File: config.mk
export PLATFORM = ihp-sg13g2
export DESIGN_NAME = bsv_small_fifo
export DESIGN_NICKNAME = d
export VERILOG_FILES = /design/src/rtl/bsv_small_fifo.sv
export SDC_FILE = /design/constraint.sdc
export NUM_CORES = 1
export LEC_CHECK = 0
export ABC_AREA = 1
export ABC_CLOCK_PERIOD_IN_PS = 800
export BUFFER_PORTS_ARGS = -buffer_cell sg13g2_buf_2
export CORE_AREA = 24 24 87 90
export DETAILED_ROUTE_END_ITERATION = 6
export DIE_AREA = 0 0 111 114
export PLACE_DENSITY = 0.77
export SLEW_MARGIN = 15
export SYNTH_ARGS = -nofsm -noshare
export SYNTH_HDL_FRONTEND = slang
export SYNTH_SLANG_ARGS = --single-unit
File: constraint.sdc
create_clock -name CLK -period 0.8 [get_ports CLK]
set_input_delay 0.04 -clock CLK [delete_from_list [all_inputs] [get_ports CLK]]
set_output_delay 0.04 -clock CLK [all_outputs]
set_load 0.01 [all_outputs]
File: src/rtl/bsv_small_fifo.sv
// Register-based FIFO of depth 1 or 2 with FULL_N/EMPTY_N status and synchronous clear.
// Optional FIFO_ERROR_CHECK_EN adds simulation-only overflow/underflow warnings.
module bsv_small_fifo #(
  parameter int width = 8,
  parameter int depth = 2
) (
  input  logic             CLK,
  input  logic             RST_N,
  input  logic [width-1:0] D_IN,
  input  logic             ENQ,
  input  logic             DEQ,
  input  logic             CLR,
  output logic [width-1:0] D_OUT,
  output logic             FULL_N,
  output logic             EMPTY_N
);

  generate
    if (depth != 1 && depth != 2) begin : g_bad_depth
      $error("bsv_small_fifo: depth must be 1 or 2");
    end
    if (width < 1) begin : g_bad_width
      $error("bsv_small_fifo: width must be at least 1");
    end
  endgenerate

  localparam logic [1:0] DEPTH_C = depth[1:0];

  logic [1:0]       count_q, count_d;
  logic [width-1:0] data0_q, data0_d;
  logic [width-1:0] data1_q, data1_d;
  logic             enq_eff, deq_eff;

  assign FULL_N  = (count_q < DEPTH_C);
  assign EMPTY_N = (count_q != 2'd0);
  assign D_OUT   = data0_q;

  assign enq_eff = ENQ & FULL_N;
  assign deq_eff = DEQ & EMPTY_N;

  always_comb begin
    count_d = count_q;
    data0_d = data0_q;
    data1_d = data1_q;
    if (CLR) begin
      count_d = 2'd0;
    end else begin
      case ({enq_eff, deq_eff})
        2'b10: begin
          if (count_q == 2'd0) begin
            data0_d = D_IN;
            count_d = 2'd1;
          end else begin
            data1_d = D_IN;
            count_d = 2'd2;
          end
        end
        2'b01: begin
          if (count_q == 2'd2) begin
            data0_d = data1_q;
          end
          count_d = count_q - 2'd1;
        end
        // Only reachable at count 1 of a two-entry FIFO: replace the head in place.
        2'b11: begin
          data0_d = D_IN;
        end
        default: ;
      endcase
    end
  end

  always_ff @(posedge CLK) begin
    if (!RST_N) begin
      count_q <= 2'd0;
      data0_q <= '0;
      data1_q <= '0;
    end else begin
      count_q <= count_d;
      data0_q <= data0_d;
      data1_q <= data1_d;
    end
  end

`ifdef FIFO_ERROR_CHECK_EN
  always @(posedge CLK) begin
    if (RST_N && !CLR) begin
      if (ENQ && !FULL_N)  $display("%m: enqueue to full FIFO");
      if (DEQ && !EMPTY_N) $display("%m: dequeue from empty FIFO");
    end
  end
`endif

endmodule

After elaboration in Yosys (flattened, before gate mapping)

Cells that the tools add are included.

Input port bits: 13
Flip-flop bits (word level): 18
Word-level logic and storage cells: 28

Magnitude comparators: 1
Bitwise logic cells: 5
Add/subtract/negate cells: 1
Equal/unequal tests: 6
Reduce and logical (&&, ||, !) cells: 7
Muxes and demuxes: 5

Operators with widths:

| cell                                                                  | count |
|---|---|
| 8-bit one-hot mux with 3 select lines                                 | 1 |
| 8-bit two-way mux                                                     | 2 |
| 2-bit equality test, second input constant                            | 3 |
| 2-bit != test, second input constant                                  | 2 |
| 2-bit one-hot mux with 2 select lines                                 | 1 |
| 4-bit AND reduction                                                   | 1 |
| 2-bit nonzero test                                                    | 2 |
| 1-bit inverter                                                        | 3 |
| 3-bit AND reduction                                                   | 1 |
| 3-bit nonzero test                                                    | 1 |
| 1-bit bitwise AND                                                     | 2 |
| 2-bit by 1-bit equality test with 1-bit output, second input constant | 1 |
| 2-bit zero test                                                       | 1 |
| 2-bit < comparator, second input constant                             | 1 |
| 2-bit two-way mux                                                     | 1 |
| 2-bit OR reduction                                                    | 1 |
| 2-bit by 1-bit subtractor with 2-bit output, second input constant    | 1 |

Depth between registers and ports, before layout

Gate-level depths: netlist (run 1).

Depth in word-level cells: 5
Gate-level depth with buffers: 9
Depth with buffers taken out: 8

Worst setup path before layout (run 1)

OpenSTA, ideal clock, no wires.

Path kind: reg-to-reg
Start point: register count_q[1]
End point: register data0_q[0] (netlist: D_OUT[0])
Required time: 0.682 ns
Slack: -0.017 ns
Setup time: 0.118 ns
Buffers on the path: 2
Stages on the path, launching flop included: 10
Clock period less this slack: 0.817 ns
Arrival: 0.699 ns
Cells stage by stage: dfrbpq_1 inv_4 nand2_2 nand3_1 buf_4 buf_8 nand2_2 nand2_1 nor2_1 nor2_1

Cells in the longest elaborated chain, start to end: 5
Elaborated cells between the ends (all ways): 14
Those cells by class: order compare (1); eq/ne (6); mux (1); bitwise (2); reduce/logical (4)

Ends and longest elaborated chain:

| item                                                                                  | line | source |
|---|---|---|
| start: declaration                                                                    | 29   | `logic [1:0] count_q, count_d;` |
| start signal: assignment                                                              | 79   | `count_q <= count_d;` |
| 2-bit < comparator (*)                                                                | 34   | `assign FULL_N = (count_q < DEPTH_C);` |
| net FULL_N                                                                            | 14   | `output logic FULL_N,` |
| 1-bit bitwise AND (*)                                                                 | 38   | `assign enq_eff = ENQ & FULL_N;` |
| 2-bit by 1-bit equality test with 1-bit output or 2-bit equality test (tied branches) | 48   | `case ({enq_eff, deq_eff})` |
| 2-bit != test (no line) or 3-bit nonzero test (tied branches)                         | -    |  |
| 4-bit AND reduction (no line)                                                         | -    |  |
| end signal: assignment                                                                | 80   | `data0_q <= data0_d;` |
| end: declaration                                                                      | 30   | `logic [width-1:0] data0_q, data0_d;` |

Mark *: on every way through the listed nets, which the timed path passes. The rest lies on a longest branch.
A chain may end at the register's enable or synchronous reset.

Worst setup path after layout (run 1)

Start point: register count_q[1]
End point: register data0_q[3] (netlist: D_OUT[3])

Cells in the longest elaborated chain, start to end: 5
Elaborated cells between the ends (all ways): 14
Those cells by class: order compare (1); eq/ne (6); mux (1); bitwise (2); reduce/logical (4)

Ends and longest elaborated chain:

| item                                                                                  | line |
|---|---|
| 2-bit < comparator or 2-bit nonzero test (tied branches)                              | 34, 35 |
| 1-bit bitwise AND (on tied branches)                                                  | 38, 39 |
| 2-bit by 1-bit equality test with 1-bit output or 2-bit equality test (tied branches) | 48 |
| 2-bit != test (no line) or 3-bit nonzero test (tied branches)                         | - |
| 4-bit AND reduction (no line)                                                         | - |

Several ways; a longest one is shown, not always the timed one.

==> results of run 1 <==
## worst reg2reg max path: cells and delay by family, from the launching register on
family | cells | stage delay, ps
simple gates | 7 | 390
flops | 1 | 210
buf+inv | 2 | 180
## metal layers
metal | share of wire | up-vias | wire, µm
Metal2 | 0.53 | 409 | 1930
Metal4 | 0.070 | 0 | 253
Metal1 | - | 519 | -
Metal5 | 0 | - | 0
Metal3 | 0.40 | 35 | 1430
## cell type report
cell class | instances | area (µm²) | share of cell area
flip-flops and latches | 18 | 885 | 0.356
tie cells | 18 | 131 | 0.0525
clock buffers | 6 | 52.6 | 0.0212
repair buffers | 41 | 437 | 0.176
multi-input cells | 89 | 851 | 0.342
inverters | 20 | 120 | 0.0481
clock inverters | 2 | 10.9 | 0.00438
## registers in the layout (all words and copies together) (netlist names)
register	flops
D_OUT	8
count_q	2
data1_q	8
## power groups by stage
stage          logic (µW)  clock network [µW]  registers (µW)
6_report              214                 355            1260
4_1_cts               178                 371            1260
3_5_place_dp          172                   0            1280
2_1_floorplan        96.4                   0            1290
3_3_place_gp          169                   0            1280
5_1_grt               238                 411            1260
## kinds of logic after synthesis
logic type | after synthesis | synth area share
AND/OR/NAND/NOR | 71 | 0.306
flip-flops | 18 | 0.485
XOR/XNOR | 1 | 0.00798
buffers and inverters | 26 | 0.109
AO/OA/AOI/OAI | 17 | 0.0878
other | 1 | 0.00399
## synth_stat cells (2+ instances only)
master	n	area, µm²
nand2_1	34	247
nor2_1	25	181
dfrbpq_1	18	882
inv_1	18	98.0
a21oi_1	8	72.6
o21ai_1	8	72.6
nand2_2	6	65.3
buf_2	2	18.1
buf_4	2	29.0
inv_4	2	21.8
nand3_1	2	18.1
## per-stage QoR
step / setup slack [ps] / cells / power, µW / area (µm²)
floorplan: -0.710 / 151 / 1380 / 1940
global placement: -41.6 / 181 / 1450 / 2190
detailed placement: -71.4 / 181 / 1450 / 2190
CTS: -81.7 / 191 / 1810 / 2300
global route: -178 / 194 / 1910 / 2490
finish: -82.7 / 194 / 1830 / 2490
## path summary, 6_finish.rpt
| check | from | endpoint | slack, ps | depth (start not counted) |
|---|---|---|---|---|
| min | ENQ | count_q[1]$_SDFFE_PP0P_ | 40 | 3 |
| max | count_q[1]$_SDFFE_PP0P_ | D_OUT[3]$_SDFFE_PN0P_ | -80 | 9 |
| min reg2reg | data1_q[1]$_SDFFE_PN0P_ | data1_q[1]$_SDFFE_PN0P_ | 310 | 2 |
| max reg2reg | count_q[1]$_SDFFE_PP0P_ | D_OUT[3]$_SDFFE_PN0P_ | -80 | 9 |
## what timing repair did
action                                 4_1_cts  5_1_grt
pin swaps                                    1       10
setup buffers                                2        3
setup endpoints to repair                   16       16
endpoints found under the hold margin        0        1
hold buffers                                 0        1
cloned                                       0        0
resized for setup                           10       31
==> metrics, run 1 <==
fin util=0.654; Worst Setup Path Type=register to register; DP Wirelength=roughly 2500 µm; syn avg cell area=about 14 µm²; clk root buf=buf_2; Bufs on Longest Clock Path=2; Slew Viols, Final=0; Die X=around 110 µm; Slew HR=0.935; max-fanout violation count=0; violated checks=setup timing; Psw=about 340 µW; die area=about 13,000 µm²; RSZ-0062 raised after global routing=yes; gr usage total=0.0391; IO Count=23; mapped cell area=between 1500 and 2000 µm²; GPL Wtd Cong=slightly below 0.5; leakage=between 0.09 and 0.1 µW; antenna violations before repair=0; HP Class=input port to register; pwr dens=736 nW/µm²; Max-cap violations=0; Setup TNS Final=-758 ps; DR WL/cell=around 19 µm; drt drc=0; type of element capturing the critical path=register; worst path arrival time=about 970 ps; biggest cell delay along the critical path=~210 ps; CP delay by family, top=simple AND/OR/NAND/NOR gates; tapcell count=0; most frequent CP cell=nand2_2; FP Rows=16; clock latency on the worst-skew pair=approximately 190 ps; Hold Fails Final Rpt=0; combinational power share=0.117; Reg power frac=0.689; nets=206; Data required, critical path=approximately 880 ps; WP buf/inv=2; Initial Util=0.478; fill cell count=200; Synth Register Bits=18; area delta synth->final=36.8%; Diodes inserted=0; Worst Path Max Fanout=8; clock slew at reported path FFs=60 ps; via count=roughly 960; Peak Freq=about 1100 MHz; CTS sink count=18; Top Usage Layer GRT=Metal2; GR Layer Usage Metal4=0; post-synthesis cell type count=20; Metal3 Usage GRT=0.0580; Die Y=~110 µm; worst slew pin tran=roughly 160 ps; sw frac=0.184; crit path max-delay cell type=dfrbpq_2; CTS Buf Count=5; final setup fails=15; first drt pass iteration count=4; Peak VDD IR=roughly 6.6 mV; Core Region=3800 µm²; Clock Power Share=0.194; commonest non-fill, non-tap cell in the layout=buf_2; drt via density=around 5.0; IO Port Bufs=22; commonest cells after routing, fill and taps aside=buf_2, nand2_2, inv_1, tiehi; Warnings, synthesis=1; CTS tree=done; gate count of the mapped netlist=about 130; worst-path cell chain=buf_1 -> nand2_2 -> nand2_2 -> nand2_2 -> nor2b_2 -> buf_8 -> nand2_2 -> nor2_2 -> nor2_1; most common flop cell mapped by yosys=dfrbpq_1; largest net degree at the start of global routing=9; vias in the first global route=937; Routed Antenna Nets=0; total grt overflow=0; Seq/Total Area, Yosys=0.485; global-route Metal2 utilization=0.105; Routed WL=around 3600 µm; share of layout cells above drive strength 1=0.418; clk_skew=7.19 ps; global-route wire length before repair=5390 µm; startpoint types=register; H-Tree Depth=2; Tmin final=883 ps; Tcrit/Tclk final=1.10; Int Pwr=around 1500 µW; run status=finished with violations; setup ws final=-82.7 ps; initial drt markers=69; Hold WS=~36 ps
Power figures use the tool's default switching activity.
==> run 2: changes to the inputs <==
- CORE_AREA: 24 24 87 90 -> default
- CORE_MARGIN: default -> 24
- CORE_UTILIZATION: default -> 30
- DIE_AREA: 0 0 111 114 -> default
- PLACE_DENSITY: 0.77 -> 0.55
==> run 2 against run 1 <==
  * The run still ends with setup timing unresolved
  * Hold slack better by 2.2 ps
  * Sequential power about the same
  * Design area down 1.3%
  * Clock power is 35% higher
  * Setup slack improved by 28 ps
  * Highest routed layer unchanged
==> metrics, run 2 (same netlist as run 1, synthesis figures left out) <==
leakage=0.205 µW (was 0.0972 µW); Peak Freq=1170 MHz (was 1130 MHz); largest net degree at the start of global routing=9 (unchanged); Hold WS=38.6 ps (was 36.4 ps); Peak VDD IR=9.31 mV (was 6.56 mV); IO Port Bufs=22 (unchanged); IO Count=23 (unchanged); FP Rows=19 (was 16); pwr dens=794 nW/µm² (was 736 nW/µm²); Core Region=5580 µm² (was 3800 µm²); WL Metal2=1940 µm (was 1930 µm); die area=15,800 µm² (was 12,700 µm²); Finished Layout Cells=192 (was 194); clock latency on the worst-skew pair=190 ps (about the same); total grt overflow=0 (unchanged); Hold Fails Final Rpt=0 (unchanged); global-route wire length before repair=5520 µm (was 5390 µm); violated checks=setup timing (unchanged); type of element capturing the critical path=register (unchanged); clock slew at reported path FFs=40 ps (was 60 ps); DP Wirelength=2710 µm (was 2550 µm); HP Class=input port to register (unchanged); drt drc=0 (unchanged); GPL Wtd Cong=0.492 (was 0.496); Placed Instances=181 (unchanged); Metal3 wire length=1490 µm (was 1430 µm); Data required, critical path=880 ps (about the same); worst path arrival time=930 ps (was 970 ps); gr usage total=0.0322 (was 0.0391); Slew HR=0.955 (was 0.935); vias in the first global route=959 (was 937); setup ws final=-54.3 ps (was -82.7 ps); total power=1950 µW (was 1830 µW); via count=908 (was 963); Max-cap violations=0 (unchanged); Routed WL=3490 µm (was 3620 µm); RSZ-0062 raised after global routing=yes (unchanged); DR WL/cell=18.2 µm (was 18.6 µm); run status=finished with violations (unchanged); commonest non-fill, non-tap cell in the layout=buf_2 (unchanged); Tmin final=854 ps (was 883 ps); Die X=126 µm (was 111 µm); CTS Buf Count=5 (unchanged); Initial Util=0.326 (was 0.478); startpoint types=register (unchanged); Routed Antenna Nets=0 (unchanged); worst slew pin tran=112 ps (was 164 ps); H-Tree Depth=2 (unchanged); CTS tree=done (unchanged); clk_skew=5.39 ps (was 7.19 ps); DR top layer=Metal4 (unchanged); antenna violations before repair=0 (unchanged); tapcell count=0 (unchanged); share of layout cells above drive strength 1=0.385 (was 0.418); R2R Path Start=count_q[1]$_SDFFE_PP0P_ (unchanged); commonest cells after routing, fill and taps aside=buf_2, nand2_2, inv_1, nand2_1, tiehi (was buf_2, nand2_2, inv_1, tiehi); Worst Setup Path Type=register to register (unchanged); Slew Viols, Final=0 (unchanged); max-fanout violation count=0 (unchanged); initial drt markers=47 (was 69); Worst Path Max Fanout=8 (unchanged); clk root buf=buf_4 (was buf_2); Metal4 WL post-DR=65 µm (was 253 µm); crit path launch=count_q[1]$_SDFFE_PP0P_ (unchanged); nets=204 (was 206); Tcrit/Tclk final=1.07 (was 1.10); hold_buf cts=0 (unchanged); Diodes inserted=0 (unchanged); Die Y=126 µm (was 114 µm); drt via density=4.73 (was 4.96); Bufs on Longest Clock Path=2 (unchanged); CTS sink count=18 (unchanged); final setup fails=15 (unchanged); area delta synth->final=35.0% (was 36.8%); first drt pass iteration count=4 (unchanged); hold_sp=DEQ (was ENQ)
run 2: changes by cell type in the layout (fill, tap and decap cells not counted), sizes merged:
cell         change
buf              -1
dlygate4sd3      -1
run 2: through the flow:
stage	instance area (µm²)	setup WS [ps]	setup TNS, ps	util
after detailed placement	2190	-68.0	-707	0.392
after CTS	2320	-81.6	-505	0.416
after global routing	2450	-116	-1400	0.440
after floorplan	1940	-0.710	-1.42	-
after global placement	2190	-62.6	-622	0.392
final	2450	-54.3	-442	0.440
run 2: critical path: stages (launching register included):
cell      delay, ps
dfrbpq_2        200
inv_4            30
nand2_2          50
nand3_1          90
buf_4           100
buf_8            90
nand2_2          30
nand2_1          60
nor2_2           50
nor2_1           30
run 2: where the power goes:
group	switching [µW]	total (µW)	internal [µW]
sequential	8.83	1270	1260
combinational	112	203	90.8
clock	227	479	251
run 2: final timing paths:
path	end	depth (start not counted)	slack, ps
setup / recovery	D_OUT[6]$_SDFFE_PN0P_	9	-50
hold / removal	count_q[1]$_SDFFE_PP0P_	2	40
setup reg to reg	D_OUT[6]$_SDFFE_PN0P_	9	-50
hold reg to reg	data1_q[2]$_SDFFE_PN0P_	2	300
run 2: final cells by class:
| class | instances | area [µm²] |
|---|---|---|
| tie cells | 18 | 131 |
| inverters | 20 | 120 |
| repair buffers | 39 | 399 |
| multi-input cells | 89 | 829 |
| fillers | 364 | 3130 |
| clock buffers | 6 | 79.8 |
| flip-flops and latches | 18 | 885 |
| clock inverters | 2 | 10.9 |
run 2: layer usage:
layer	vias up	track usage
Metal4	0	0
Metal5	-	0
Metal2	377	0.0771
Metal1	517	-
Metal3	14	0.0543
run 2: repair_timing:
action | in CTS | in global routing
resized for setup | 11 | 21
gates cloned | 0 | 0
endpoints found under the setup margin | 16 | 16
setup buffers | 0 | 3
pin swaps | 5 | 8
==> run 3: changes to the inputs <==
- BUFFER_PORTS_ARGS: -buffer_cell sg13g2_buf_2 -> default
- DONT_BUFFER_PORTS: default -> 1
- PLACE_DENSITY: 0.55 -> 0.5
==> run 3 against run 2 <==
  * The run ends with hold timing, setup timing unresolved
  * Sequential share of layout area increased by 3.7 points
  * Final cell count fell by 11%
  * Via count decreased by 8.1%
  * Design area fell by 9.4%
  * Largest power group unchanged
==> metrics, run 3 (same netlist as run 1, synthesis figures left out) <==
die area=15,800 µm² (unchanged); initial drt markers=32 (was 47); H-Tree Depth=2 (unchanged); Hold Fails Final Rpt=16 (was 0); Initial Util=0.326 (unchanged); Tcrit/Tclk final=1.05 (was 1.07); hold_sp=RST_N (was DEQ); Data required, critical path=880 ps (about the same); fill cell count=375 (was 364); area delta synth->final=22.4% (was 35.0%); pwr dens=844 nW/µm² (was 794 nW/µm²); tapcell count=0 (unchanged); Slew HR=0.948 (was 0.955); DR WL/cell=19.3 µm (was 18.2 µm); CTS sink count=18 (unchanged); vias in the first global route=830 (was 959); total grt overflow=0 (unchanged); nets=183 (was 204); run status=finished with violations (unchanged); first drt pass iteration count=4 (unchanged); final setup fails=10 (was 15); Hold WS=-58.8 ps (was 38.6 ps); type of element capturing the critical path=register (unchanged); Worst Path Max Fanout=7 (was 8); Tmin final=843 ps (was 854 ps); crit path launch=count_q[1]$_SDFFE_PP0P_ (unchanged); biggest cell delay along the critical path=200 ps (about the same); Die X=126 µm (unchanged); Routed WL=3300 µm (was 3490 µm); violated checks=hold timing, setup timing (was setup timing); antenna violations before repair=0 (unchanged); total power=1880 µW (was 1950 µW); global-route wire length before repair=5000 µm (was 5520 µm); IO Port Bufs=0 (was 22); clock latency on the worst-skew pair=190 ps (about the same); setup ws final=-43.3 ps (was -54.3 ps); Die Y=126 µm (unchanged); RSZ-0062 raised after global routing=yes (unchanged); via count=834 (was 908); share of layout cells above drive strength 1=0.234 (was 0.385); most frequent CP cell=nand2_2 (unchanged); Routed Antenna Nets=0 (unchanged); DP Wirelength=2540 µm (was 2710 µm); GPL Wtd Cong=0.491 (was 0.492); clk_skew=1.58 ps (was 5.39 ps); max-fanout violation count=0 (unchanged); Diodes inserted=0 (unchanged); drt via density=4.88 (was 4.73); Core Region=5580 µm² (unchanged); FP Rows=19 (unchanged); worst slew pin tran=130 ps (was 112 ps); commonest non-fill, non-tap cell in the layout=nand2_1 (was buf_2); drt drc=0 (unchanged); hold_buf cts=3 (was 0); Slew Viols, Final=0 (unchanged); worst-path cell chain=inv_4 -> nand2_2 -> nand3_1 -> buf_4 -> nand2_1 -> nand2_2 -> nor2_2 -> nor2_1 (was inv_4 -> nand2_2 -> nand3_1 -> buf_4 -> buf_8 -> nand2_2 -> nand2_1 -> nor2_2 -> nor2_1); crit path max-delay cell type=dfrbpq_2 (unchanged); HP Class=input port to register (unchanged); startpoint types=register (unchanged); largest net degree at the start of global routing=18 (was 9); Peak VDD IR=6.26 mV (was 9.31 mV); worst path arrival time=920 ps (was 930 ps); Setup TNS Final=-312 ps (was -442 ps); leakage=0.215 µW (was 0.205 µW); Peak Freq=1190 MHz (was 1170 MHz); Bufs on Longest Clock Path=2 (unchanged); gr usage total=0.0301 (was 0.0322); CTS Buf Count=5 (unchanged); IO Count=23 (unchanged); CTS tree=done (unchanged); R2R Path Start=count_q[1]$_SDFFE_PP0P_ (unchanged); Worst Setup Path Type=register to register (unchanged); clock slew at reported path FFs=40 ps (about the same); clk root buf=buf_4 (unchanged); Max-cap violations=0 (unchanged); commonest cells after routing, fill and taps aside=nand2_1, inv_1, tiehi, dfrbpq_1, nor2_1 (was buf_2, nand2_2, inv_1, nand2_1, tiehi)
-- run 3: layout make-up --
type	count	area [µm²]	area share
Clock inverter	2	10.9	0.00489
Clock buffer	6	79.8	0.0359
Multi-Input combinational cell	89	793	0.356
Sequential cell	18	885	0.398
Tie cell	18	131	0.0587
Inverter	20	120	0.0538
Timing Repair Buffer	18	205	0.0922
-- run 3: metrics by stage --
stage | utilization | setup WS, ps | hold WS, ps | instance area [µm²] | std cells
2_1_floorplan | - | -0.710 | 125 | 1940 | 151
3_3_place_gp | 0.353 | -63.6 | 143 | 1970 | 156
3_5_place_dp | 0.353 | -86.6 | 143 | 1970 | 156
4_1_cts | 0.387 | -53.5 | -57.5 | 2160 | 169
5_1_grt | 0.398 | -110 | -70.6 | 2220 | 171
6_report | 0.398 | -43.3 | -58.8 | 2220 | 171
-- run 3: critical path: cells and delay by family, from the launching register on --
family,cells,cell delay (ps)
buf+inv,2,160
flops,1,200
simple gates,6,380
-- run 3: where the power goes --
part / internal (µW) / switching [µW]
clock: 251 / 214
combinational: 61.4 / 73.5
sequential: 1260 / 18.6
-- run 3: repair_timing --
action | CTS | global route
hold endpoints to repair | 18 | 16
resized for setup | 10 | 9
endpoints found under the setup margin | 16 | 16
setup buffers | 2 | 2
pin swaps | 3 | 2
-- run 3: path summary, 6_finish.rpt --
check | to | slack [ps] | depth (start not counted)
hold reg to reg | data1_q[6]$_SDFFE_PN0P_ | 300 | 2
setup / recovery | D_OUT[7]$_SDFFE_PN0P_ | -40 | 8
hold / removal | D_OUT[7]$_SDFFE_PN0P_ | -60 | 2
setup reg to reg | D_OUT[7]$_SDFFE_PN0P_ | -40 | 8
-- run 3: layer usage --
layer	track usage	vias up	wire [µm]
Metal1	-	473	-
Metal2	0.0674	355	1640
Metal3	0.0543	6	1650
Metal4	0	0	9
Metal5	0	-	0
